==> src/rtl/sync_fifo_wm.sv <==
// Single-clock FIFO with watermarks, occupancy count, sticky error flags
// and a build-time choice of registered or fall-through read port.
module sync_fifo_wm #(
    parameter int DATA_WIDTH      = 8,
    parameter int FIFO_DEPTH      = 16,
    parameter int ADDRESS_BITS    = 4,
    parameter int ALMOST_FULL_TH  = 14,
    parameter int ALMOST_EMPTY_TH = 2,
    parameter bit FWFT            = 1'b0
) (
    input  logic                    CLK,
    input  logic                    RST,
    input  logic                    WINC,
    input  logic [DATA_WIDTH-1:0]   W_DATA,
    input  logic                    RINC,
    input  logic                    CLR_ERR,
    output logic [DATA_WIDTH-1:0]   R_DATA,
    output logic                    R_VALID,
    output logic                    W_FULL,
    output logic                    R_EMPTY,
    output logic                    ALMOST_FULL,
    output logic                    ALMOST_EMPTY,
    output logic [ADDRESS_BITS:0]   COUNT,
    output logic                    OVERFLOW,
    output logic                    UNDERFLOW
);

    localparam int PW = ADDRESS_BITS + 1;
    localparam logic [PW-1:0] AF_C = PW'(ALMOST_FULL_TH);
    localparam logic [PW-1:0] AE_C = PW'(ALMOST_EMPTY_TH);
    localparam logic [PW-1:0] ONE  = PW'(1);

    logic [DATA_WIDTH-1:0]   mem [FIFO_DEPTH];
    logic [PW-1:0]           wptr;
    logic [PW-1:0]           rptr;
    logic [ADDRESS_BITS-1:0] waddr;
    logic [ADDRESS_BITS-1:0] raddr;
    logic                    wr_acc;
    logic                    rd_acc;

    // Status comes only from registered pointers, never from WINC/RINC.
    always_comb begin
        waddr        = wptr[ADDRESS_BITS-1:0];
        raddr        = rptr[ADDRESS_BITS-1:0];
        COUNT        = wptr - rptr;
        R_EMPTY      = (wptr == rptr);
        W_FULL       = (wptr[ADDRESS_BITS] != rptr[ADDRESS_BITS])
                       && (waddr == raddr);
        ALMOST_FULL  = (COUNT >= AF_C);
        ALMOST_EMPTY = (COUNT <= AE_C);
        wr_acc       = WINC && !W_FULL;
        rd_acc       = RINC && !R_EMPTY;
    end

    always_ff @(posedge CLK) begin
        if (wr_acc) begin
            mem[waddr] <= W_DATA;
        end
    end

    always_ff @(posedge CLK) begin
        if (RST) begin
            wptr <= '0;
            rptr <= '0;
        end else begin
            if (wr_acc) begin
                wptr <= wptr + ONE;
            end
            if (rd_acc) begin
                rptr <= rptr + ONE;
            end
        end
    end

    // A new error event in the same cycle as CLR_ERR keeps the flag set.
    always_ff @(posedge CLK) begin
        if (RST) begin
            OVERFLOW  <= 1'b0;
            UNDERFLOW <= 1'b0;
        end else begin
            if (WINC && W_FULL) begin
                OVERFLOW <= 1'b1;
            end else if (CLR_ERR) begin
                OVERFLOW <= 1'b0;
            end
            if (RINC && R_EMPTY) begin
                UNDERFLOW <= 1'b1;
            end else if (CLR_ERR) begin
                UNDERFLOW <= 1'b0;
            end
        end
    end

    if (FWFT) begin : g_fwft
        // Empty forces zero so stale memory never leaks onto R_DATA.
        always_comb begin
            R_VALID = !R_EMPTY;
            R_DATA  = R_EMPTY ? '0 : mem[raddr];
        end
    end else begin : g_reg
        always_ff @(posedge CLK) begin
            if (RST) begin
                R_DATA  <= '0;
                R_VALID <= 1'b0;
            end else begin
                R_VALID <= rd_acc;
                if (rd_acc) begin
                    R_DATA <= mem[raddr];
                end
            end
        end
    end

endmodule

==> config.mk <==
export PLATFORM = asap7
export DESIGN_NAME = sync_fifo_wm
export DESIGN_NICKNAME = d
export VERILOG_FILES = /design/src/rtl/sync_fifo_wm.sv
export SDC_FILE = /design/constraint.sdc
export NUM_CORES = 1
export LEC_CHECK = 0
export BUFFER_PORTS_ARGS = -buffer_cell BUFx2_ASAP7_75t_R
export CAP_MARGIN = 20
export CORE_UTILIZATION = 55
export CORNER = BC
export DETAILED_ROUTE_END_ITERATION = 7
export PLACE_DENSITY = 0.74
export SLEW_MARGIN = 15
export SYNTH_ARGS = -nofsm -noshare
export SYNTH_HDL_FRONTEND = slang
export SYNTH_SLANG_ARGS = --single-unit
==> constraint.sdc <==
# times in ps, capacitances in fF
create_clock -name CLK -period 497 [get_ports CLK]
set_input_delay 74.55 -clock CLK [delete_from_list [all_inputs] [get_ports CLK]]
set_output_delay 74.55 -clock CLK [all_outputs]
set_load 0.5 [all_outputs]
* Yosys cells after proc, flatten, opt, wreduce, memory -nomap -nowiden
Memory sizes are Yosys's and may differ from the RTL's. A register that Yosys moved wholly into a read port is not among the register bits.
Cells that the tools add are included.
** Word-level totals
- Word-level logic and storage cells :: 28
- Output and inout bits :: 20
- Bits of input ports :: 13
- Memory bits (writable) :: 128
- Memories kept :: 1
- Register bits :: 13
** Memories
- mem :: depth 16, bits a word 8, read ports 1, clocked after memory_dff 1, wr ports 1, RTL line 33 : logic [DATA_WIDTH-1:0] mem [FIFO_DEPTH];
** Cells by class
- $lt $le $gt $ge :: 2
- Reductions and logical operators :: 9
- Multiplexer cells :: 5
- $add $sub $neg :: 3
- Eq/ne operators :: 3
** Operator list (count)
- $add 5x1->5 const B :: 2
- $eq 5x5->1 :: 1
- $ge 5x4->1 const B :: 1
- $le 5x2->1 const B :: 1
- $logic_and 1x1->1 :: 5
- $mux 1 :: 5
- $sub 5x5->5 :: 1
- $eq 4x4->1 :: 1
- $reduce_bool 2->1 :: 2
- $logic_not 1->1 :: 2
- $ne 1x1->1 :: 1

* Longest topological paths before layout
Gate-level depths: netlist of run 1.
- Depth after elaboration :: 6
- Depth in mapped cells :: 11
- Depth with buffers taken out :: 7

* Least setup slack after synthesis of run 1
Ideal clock, no wire load.
- Path kind :: register to output
- Start point :: reg rptr[1]
- End point :: out ALMOST_FULL
- Path slack :: 224.3 ps
- Cell stages (with the launch flop) :: 8
- Buffers on the path :: 3
- Arrival :: 198.1 ps
- Cells stage by stage :: DFFHQNx1 BUFx2 BUFx2 BUFx2 MAJx2 MAJx2 XNOR2x2 AO21x1
** Between the ends
- Longest elaborated chain between the ends :: 2
** RTL lines
- from (decl) :: RTL line 35 : logic [PW-1:0] rptr;
- from (signal assigned) :: RTL line 70 : rptr <= rptr + ONE;
- $sub 5x5->5 :: RTL line 45 : COUNT = wptr - rptr;
- named net COUNT[3] :: RTL line 23 : output logic [ADDRESS_BITS:0] COUNT,
- $ge 5x4->1 :: RTL line 49 : ALMOST_FULL = (COUNT >= AF_C);
- to (decl) :: RTL line 21 : output logic ALMOST_FULL,
The timed path passes the listed nets, and every way through them passes these cells.

* Worst setup path in the final report of run 1
- Start point :: reg rptr[0]
- End point :: out ALMOST_FULL
** Between the ends
- Longest elaborated chain between the ends :: 2
** RTL lines (RTL line)
- $sub 5x5->5 :: 45
- $ge 5x4->1 :: 49
Every way passes these cells.

==> results of run 1 <==
==> critical path, cell delays in order (launching register included) <==
cell	delay, ps
DFFHQNx2	62
INVx1	61
NAND2x1	39
FAx1	28
MAJx2	29
MAJx2	20
XNOR2x2	22
AO21x1	16
BUFx2	13
==> flip-flops by register name (all words and copies together), names as in the netlist <==
signal	flops
rptr	5
R_DATA	8
mem	128
OVERFLOW	1
wptr	5
R_VALID	1
UNDERFLOW	1
==> metal layers <==
metal | up-vias | global-route usage | wire length, um
M7 | - | 0 | 0
M6 | 0 | 0 | 0
M5 | 0 | 0.02644 | 49
M4 | 41 | 0.02242 | 143
M3 | 353 | 0.1942 | 942
M2 | 3686 | 0.2192 | 762
M1 | 2658 | - | -
==> per-stage QoR <==
stage,instances,util,setup WS [ps]
2_1_floorplan,819,-,224.3
3_3_place_gp,883,0.5568,137.0
3_5_place_dp,883,0.5568,132.4
4_1_cts,913,0.5865,66.26
5_1_grt,913,0.5865,53.18
6_report,913,0.5865,66.33
==> cell usage after synthesis <==
| library cell | number | area share |
|---|---|---|
| BUFx4f | 1 | 0.0011 |
| OR4x1 | 1 | 0.00097 |
| NOR2x1 | 134 | 0.11 |
| XOR2x2 | 4 | 0.0061 |
| AOI221x1 | 5 | 0.0097 |
| BUFx6f | 11 | 0.015 |
| DFFHQNx1 | 149 | 0.41 |
| AO22x1 | 1 | 0.0013 |
| AND3x1 | 10 | 0.0084 |
| FAx1 | 1 | 0.0019 |
| NOR3x1 | 2 | 0.0031 |
| AOI22x1 | 1 | 0.0014 |
| BUFx3 | 23 | 0.019 |
| AO221x1 | 2 | 0.0028 |
| MAJx2 | 4 | 0.0050 |
| INVx1 | 76 | 0.032 |
| AOI21x1 | 2 | 0.0022 |
| OR5x2 | 1 | 0.0013 |
| OA211x2 | 58 | 0.065 |
| AO21x2 | 15 | 0.015 |
| AND2x2 | 22 | 0.018 |
| XNOR2x1 | 1 | 0.0017 |
| OR2x2 | 5 | 0.0042 |
| AND4x1 | 8 | 0.0078 |
| AND2x4 | 4 | 0.0056 |
| BUFx2 | 34 | 0.024 |
| OR3x1 | 21 | 0.018 |
| OAI21x1 | 4 | 0.0045 |
| OA21x2 | 5 | 0.0049 |
| NAND2x1 | 62 | 0.052 |
| BUFx12f | 2 | 0.0050 |
| AND5x2 | 1 | 0.0028 |
| AO21x1 | 129 | 0.11 |
| INVx3 | 1 | 0.00070 |
| XNOR2x2 | 12 | 0.018 |
| OR5x1 | 1 | 0.0011 |
| AND5x1 | 1 | 0.0011 |
| AO32x1 | 5 | 0.0056 |
==> how the worst max path moves through the flow <==
stage                             end  slack [ps]  cells after the start
after floorplan           ALMOST_FULL         224                      7
after global placement    ALMOST_FULL         137                      8
after detailed placement  ALMOST_FULL         132                      8
after CTS                 ALMOST_FULL          66                      8
after global routing      ALMOST_FULL          53                      8
final                     ALMOST_FULL          66                      8
==> cells in the final DEF, fill, tap and decap left out, types with 2 or more instances in the layout <==
cell	instances
OA21x2	5
AO221x1	2
AND2x2	22
AND2x4	4
XOR2x2	4
OAI21x1	4
NOR2x1	134
BUFx2	32
BUFx10	16
OA211x2	58
OR2x2	5
NOR3x1	2
INVx3	4
BUFx12	4
AO32x1	5
OR3x1	21
AND3x1	10
AOI221x1	5
AO21x1	129
XNOR2x2	12
BUFx3	3
NAND2x1	62
MAJx2	4
INVx1	76
AND4x1	8
AO21x2	15
BUFx4f	4
DFFHQNx1	148
AOI21x1	2
==> area by class of cell <==
type	count	area [um^2]
repair buffers	35	2.595
well taps	100	2.916
clock buffers	26	5.205
fillers	933	76.87
inverters	77	3.397
clock inverters	4	0.3208
multi-input cells	522	51.13
flip-flops and latches	149	43.46
==> cell families after synthesis <==
group,after synthesis,share of synthesized area
buf+inv,148,0.09677
simple gates,273,0.2359
xor+xnor,17,0.02618
fa+ha+maj,5,0.006962
compound gates,227,0.2193
flops,149,0.4149
==> power groups by stage <==
| stage | clock, mW | combinational, mW | sequential (mW) |
|---|---|---|---|
| final | 0.470 | 0.353 | 0.636 |
| after floorplan | 0 | 0.322 | 0.636 |
| after global placement | 0 | 0.348 | 0.649 |
| after CTS | 0.473 | 0.353 | 0.636 |
| after global routing | 0.486 | 0.369 | 0.640 |
| after detailed placement | 0 | 0.351 | 0.649 |
==> run_results.csv, run 1 <==
group,metric,value,unit
sta,setup_viol,0,
sta,hold_viol,0,
finish,nets,816,
floorplanning,die_y,15.80,um
critical_path,endpoint_kind,"output pin",
place,port_buffers,32,
pwr,power.leakage,70.02,nW
pwr,power.total,1.458,mW
pwr,power_frac_clock,0.322,
pwr,power_frac_comb,0.242,
sta,setup-tns-final,0,ps
finish,design_area,109.0,um^2
sta,slew_headroom,0.3932,
synthesis,avgSynthCellArea,0.1279,um^2
sta,hold_slack,26.83,ps
critical_path,r2r_start,"rptr[1]",
cts,h-tree-depth,4,
cts,cts.path.max_buffers,2,
floorplanning,num_rows,50,
routing,via_per_inst,7.380,
floorplanning,core_area,185.9,um^2
cts,clk_pin_slew,12,ps
hold_path,hp-class,"input pin to flop",
critical_path,r2r_setup_slack,163,ps
pwr,p_int,1.066,mW
synthesis,yosysWarningCount,1,
critical_path,worstPathRequired,422,ps
synthesis,netlist_area,104.7,um^2
sta,max_freq,2.322,GHz
grt,grt.overflow.total,0,
synthesis,ys_seq_area_frac,0.4149,
pwr,switchingPower,392.1,uW
cts,hold_buffers,0,
routing,drt_pass1_iterations,4,
sta,clock_skew,3.499,ps
pwr,pwr_density_cell,13370,nW/um^2
critical_path,cp-start-kind,"flop",
sta,period_share,0.8665,
hold_path,min_to,"OVERFLOW",
critical_path,reg2reg_to,"R_DATA[5]",
grt,grt_start_max_net_pins,75,
place,gp_congestion,0.5727,
sta,finalCriticalPeriod,430.7,ps
grt,grt_pass1_wl,3.026,mm
floorplanning,start_util,0.5633,
pwr,ir_drop,0.003863,V
cts,cts_sinks,149,
floorplanning,io_pins,33,
critical_path,path_max_fanout,24,
hold_path,holdPathStages,2,
pwr,seq_power_share,0.436,
finish,diodes,0,
critical_path,r2r_cells,5,
pwr,p_sw_frac,0.2690,
critical_path,cp.arrival,356,ps
cts,clk_latency,62,ps
routing,wl_per_cell,2.078,um
synthesis,ys_types,38,
sta,rsz0062_at_grt,"no",
critical_path,path_class,"flop to output pin",
place,dpl_cell_area,103.5,um^2
synthesis,ys_ff_latch,149,
routing,wl,1.897,mm
cts,numCtsBuffers,17,
routing,ant_nets,0,
floorplanning,fp.dieW,15.80,um
status,outcome,"completed",
routing,vias,6738,
hold_path,hold_start,"RST",
finish,areaGrowthSynthToFinish,4.121,%
synthesis,syn_nets,833,
routing,drc,0,
synthesis,synthesis.instances,819,
grt,grt_usage,0.09503,
cts,clock-root-buffer,"BUFx4",
critical_path,crit_start,"rptr[0]",
cts,cts_setup_buffers,0,
finish,drive_above_1_share,0.2435,
flow_run,maxCapViolations,0,
sta,finalMaxSlewViolations,0,
place,place_hpwl,1.256,mm
grt,grt_pass1_vias,6143,
sta,tightestPinTransition,194.2,ps
cts,cts_tree,"built",
floorplanning,die_area,249.6,um^2
cts,ctsResizeCount,0,
routing,drt_iter0_markers,150,
No activity file was read; power rests on OpenSTA's default activity.
==> run 2: changes to the inputs <==
- ABC_AREA: default -> 1
==> run_results.csv, run 2 <==
group,metric,value,unit
status,outcome,"completed",
cts,cts_tree,"built",
critical_path,cp_top_family,"flip-flops",
finish,reg_top3,"mem x128, R_DATA x8",
sta,rsz0062_at_grt,"no",
critical_path,crit_path_top_delay_cell,"DFFHQNx1",
floorplanning,core_area,255.5,um^2
flow_run,maxCapViolations,0,
synthesis,yosysMostFrequentCell,"NAND2x1",
hold_path,hp-class,"input pin to flop",
routing,ant_nets,0,
place,gp_congestion,0.5401,
cts,ctsResizeCount,0,
synthesis,syn_nets,1142,
grt,grt.overflow.total,0,
sta,setup-tns-final,0,ps
cts,clk_latency,65,ps
grt,grt_usage,0.1070,
floorplanning,num_rows,59,
hold_path,hold_start,"RST",
critical_path,path_class,"flop to output pin",
critical_path,cp_num_buf_inv,4,
sta,finalCriticalPeriod,370.7,ps
place,place_hpwl,1.655,mm
cts,clk_pin_slew,15,ps
routing,wl,2.784,mm
sta,slew_headroom,0.3078,
synthesis,synthesis.instances,1128,
finish,largest_register_ffs,128,
grt,grt_start_max_net_pins,68,
place,dpl_cell_area,140.7,um^2
synthesis,yosys.area.top_type_share,0.3056,
synthesis,synthArstFlopShare,0,
cts,clock-root-buffer,"BUFx4",
synthesis,ys_types,26,
critical_path,cp.arrival,296,ps
critical_path,endpoint_kind,"output pin",
routing,via_per_inst,7.291,
routing,wl_per_cell,2.263,um
critical_path,worstPathRequired,422,ps
cts,h-tree-depth,4,
cts,hold_buffers,0,
synthesis,synth.top_cells.by_area,"DFFHQNx1 31%, NAND3x1 14%, OAI21x1 13%",
critical_path,path_max_fanout,7,
finish,top_register,"mem",
grt,grt_pass1_wl,4.398,mm
synthesis,ys_seq_area_frac,0.3056,
synthesis,netlist_area,142.2,um^2
cts,cts_sinks,149,
finish,diodes,0,
critical_path,cp-start-kind,"flop",
pwr,power.leakage,91.54,nW
sta,max_freq,2.698,GHz
synthesis,yosysWarningCount,1,
finish,layout_commonest_cell,"NAND2x1",
synthesis,synth_flop_cell,"DFFHQNx1",
critical_path,r2r_start,"rptr[2]",
pwr,pwr_density_cell,9481,nW/um^2
synthesis,avgSynthCellArea,0.1260,um^2
pwr,ir_drop,0.005266,V
sta,setup_viol,0,
floorplanning,die_area,326.7,um^2
cts,numCtsBuffers,17,
critical_path,crit_start,"wptr[0]",
synthesis,yosysTopAreaCell,"DFFHQNx1",
sta,period_share,0.7459,
grt,grt_pass1_vias,8263,
pwr,power.total,1.394,mW
finish,nets,1113,
sta,hold_viol,0,
routing,drt_pass1_iterations,4,
critical_path,max_stage_delay,61,ps
place,port_buffers,32,
floorplanning,fp.dieW,18.08,um
routing,vias,8968,
cts,cts.path.max_buffers,2,
finish,areaGrowthSynthToFinish,3.436,%
cts,cts_setup_buffers,0,
synthesis,synth_commonest_cells,"177 x NAND2x1, 165 x INVx1, 162 x OAI21x1",
finish,drive_above_1_share,0.1574,
routing,drc,0,
critical_path,path_cells,"INVx1 > NOR2x1 > INVx1 > FAx1 > NOR2x1 > OA21x2 > XOR2x2 > INVx1 > NOR2x1 > BUFx2",
synthesis,ys_ff_latch,149,
finish,layout_common_cells,"177 x NAND2x1, 164 x INVx1, 162 x OAI21x1",
floorplanning,die_y,18.08,um
sta,finalMaxSlewViolations,0,
finish,design_area,147.0,um^2
sta,clock_skew,6.067,ps
floorplanning,io_pins,33,
sta,tightestPinTransition,221.5,ps
floorplanning,start_util,0.5564,
routing,drt_iter0_markers,121,
## run 2: changes by cell type after synthesis, moves of 22 or more
cell,before,now
OA211x2,58,0
AOI21x1,2,27
INVx1,76,165
AO21x1,129,22
NOR2x1,134,57
NAND3x1,0,128
BUFx2,34,61
NAND2x1,62,177
AOI211x1,0,22
OAI21x1,4,162
## run 2: path summary, 6_finish.rpt
path / end / slack [ps] / cells past startpoint
max: ALMOST_EMPTY / 126 / 10
min: wptr[4] / 18 / 2
max reg2reg: mem[11][4] / 168 / 7
min reg2reg: mem[12][3] / 42 / 3
## run 2: cells by family after synthesis
family,Yosys count,share of synthesized area
fa+ha+maj,2,0.002359
buf+inv,264,0.1149
compound gates,258,0.2138
xor+xnor,16,0.01846
flops,149,0.3056
simple gates,439,0.3448
## run 2: routing by layer
metal  track usage  up-vias  routed length (um)
M1               -     3502                   -
M2          0.2553     4978                1089
M3          0.2201      456                1400
M4         0.02385       32                 255
M5         0.02030        0                  38
M6               0        0                   0
M7               0        -                   0
## run 2: layout make-up
cell class	instances	area [um^2]
Clock buffer	20	4.476
Clock inverter	12	1.881
Fill cell	1356	108.4
Inverter	165	7.232
Multi-Input combinational cell	715	82.38
Sequential cell	149	43.46
Tap cell	118	3.441
Timing Repair Buffer	51	4.170
## run 2: stage by stage
| stage | hold WS (ps) | util | cells | worst slack (ps) |
|---|---|---|---|---|
| final | 18.43 | 0.5755 | 1230 | 126.3 |
| after CTS | 16.49 | 0.5755 | 1230 | 123.8 |
| after global placement | 41.72 | 0.5506 | 1198 | 175.6 |
| after detailed placement | 42.00 | 0.5506 | 1198 | 169.3 |
| after global routing | 14.77 | 0.5755 | 1230 | 113.8 |
| after floorplan | 41.09 | - | 1128 | 230.1 |
## run 2: where the power goes
group	leakage, nW	total, mW	internal (mW)	switching [mW]
combinational	61.9	0.344	0.135	0.209
sequential	24.3	0.556	0.529	0.0271
clock	5.36	0.494	0.276	0.218
==> run 3: changes to the inputs <==
- PLACE_DENSITY: 0.74 -> 0.77
- clock period: 497 -> 300 ps (I/O delays scaled with it)
==> run_results.csv, run 3 (synthesis gave the netlist of run 2 again) <==
group,metric,value,unit
status,outcome,"completed",
cts,clk_latency,63,ps
routing,drt_iter0_markers,142,
pwr,power_frac_clock,0.359,
sta,setup_viol,0,
finish,multi_input_area,82.38,um^2
floorplanning,core_area,255.5,um^2
floorplanning,die_area,326.7,um^2
sta,tightestPinTransition,144.5,ps
pwr,switchingPower,718.8,uW
routing,ant_nets,0,
critical_path,worstPathRequired,255,ps
floorplanning,io_pins,33,
sta,finalMaxSlewViolations,0,
cts,numCtsBuffers,17,
cts,clock-root-buffer,"BUFx4",
grt,grt.overflow.total,0,
cts,h-tree-depth,4,
place,place_hpwl,1.711,mm
routing,drt_pass1_iterations,6,
routing,wl,2.745,mm
finish,areaGrowthSynthToFinish,5.395,%
cts,cts.path.max_buffers,2,
pwr,pwr_density_cell,15710,nW/um^2
sta,finalCriticalPeriod,290.9,ps
routing,via_per_inst,7.294,
cts,clk_pin_slew,15,ps
sta,hold_slack,4.059,ps
finish,final_util,0.5864,
finish,regArea,43.51,um^2
finish,diodes,0,
floorplanning,die_y,18.08,um
place,gp_congestion,0.5570,
grt,grt_pass1_wl,4.343,mm
finish,fillers,1308,
sta,hold_viol,0,
sta,fin_ws,9.068,ps
pwr,seq_power_share,0.391,
critical_path,cp-start-kind,"flop",
cts,cts_tree,"built",
sta,max_freq,3.437,GHz
grt,grt_pass1_vias,8360,
floorplanning,fp.dieW,18.08,um
routing,vias,9147,
sta,slew_headroom,0.5485,
routing,wl_per_cell,2.189,um
pwr,ir_drop,0.005791,V
floorplanning,start_util,0.5564,
pwr,power.leakage,96.58,nW
sta,clock_skew,5.179,ps
pwr,p_int,1.636,mW
critical_path,cp.arrival,246,ps
critical_path,path_max_fanout,3,
hold_path,holdPathStages,3,
finish,drive_above_1_share,0.1813,
place,place_ws,36.86,ps
critical_path,endpoint_kind,"output pin",
sta,setup-tns-final,0,ps
finish,largest_register_ffs,128,
hold_path,hp-class,"input pin to flop",
flow_run,maxCapViolations,0,
routing,drc,0,
grt,grt_usage,0.1042,
cts,cts_sinks,149,
finish,reg_top3,"mem x128, R_DATA x8",
pwr,p_sw_frac,0.3053,
pwr,power_frac_comb,0.250,
sta,rsz0062_at_grt,"no",
grt,grt_start_max_net_pins,67,
finish,top_register,"mem",
place,port_buffers,32,
critical_path,r2r_cells,11,
finish,layout_commonest_cell,"NAND2x1",
critical_path,path_class,"flop to output pin",
floorplanning,num_rows,59,
finish,nets,1138,
finish,layout_common_cells,"177 x NAND2x1, 162 x OAI21x1, 160 x INVx1",
sta,period_share,0.9698,
==> run 3: changes by cell type in the layout (fill, tap and decap cells not counted), moves of 2 or more <==
cell,before,now
DFFHQNx1,148,145
INVx2,1,5
INVx3,1,4
BUFx3,16,26
BUFx24,2,4
DFFHQNx2,1,4
INVx5,6,2
INVx1,164,160
BUFx2,32,34
BUFx4f,0,2
CKINVDCx5p33,3,0
BUFx6f,3,15
==> run 3: power by group through the flow <==
| stage | registers [mW] | logic, mW | clock network (mW) |
|---|---|---|---|
| after detailed placement | 0.948 | 0.574 | 0 |
| after CTS | 0.922 | 0.582 | 0.847 |
| after global placement | 0.947 | 0.570 | 0 |
| after floorplan | 0.938 | 0.514 | 0 |
| final | 0.921 | 0.588 | 0.846 |
| after global routing | 0.924 | 0.614 | 0.869 |
==> run 3: area by class of cell <==
| cell class | count | share of cell area |
|---|---|---|
| Inverter | 165 | 0.04866 |
| Tap cell | 118 | 0.02297 |
| Clock inverter | 7 | 0.004087 |
| Clock buffer | 24 | 0.03591 |
| Sequential cell | 149 | 0.2904 |
| Multi-Input combinational cell | 715 | 0.5498 |
| Timing Repair Buffer | 76 | 0.04817 |
==> run 3: critical path: stages, from the launching register on <==
cell and delay [ps]:
DFFHQNx2 44, INVx2 10, NOR2x1 10, INVx1 10, FAx1 24, NOR2x1 14
OA21x2 19, XOR2x2 27, INVx2 6, NOR2x1 7, BUFx3 12
==> run 3: repair_timing <==
item | 4_1_cts | 5_1_grt
endpoints found under the setup margin | 3 | 1
pin swaps | 2 | 5
resized for setup | 6 | 4
hold buffers | 1 | 0
hold endpoints to repair | 2 | 0
cloned | 0 | 1
setup buffers | 3 | 4
==> run 3: path summary, 6_finish.rpt <==
check	slack [ps]	from	end
worst max-delay path	9	wptr[0]	ALMOST_EMPTY
worst min-delay path	4	RST	wptr[4]
worst max register to register	39	rptr[1]	mem[3][3]
worst min register to register	43	mem[12][2]	mem[12][2]
==> run 3: layer usage <==
layer | vias up | part of all wire | global-route usage | wire, um
M2 | 5070 | 0.38 | 0.2544 | 1050
M6 | 0 | 0 | 0 | 0
M7 | - | 0 | 0 | 0
M1 | 3550 | - | - | -
M5 | 0 | 0.011 | 0.01818 | 30
M4 | 28 | 0.11 | 0.02288 | 294
M3 | 499 | 0.50 | 0.2111 | 1369
==> run 3: metrics by stage <==
step / power (mW) / area (um^2) / std cells
2_1_floorplan: 1.452 / 142.2 / 1128
3_3_place_gp: 1.517 / 142.8 / 1214
3_5_place_dp: 1.521 / 142.8 / 1214
4_1_cts: 2.350 / 149.3 / 1249
5_1_grt: 2.408 / 149.8 / 1254
6_report: 2.354 / 149.8 / 1254
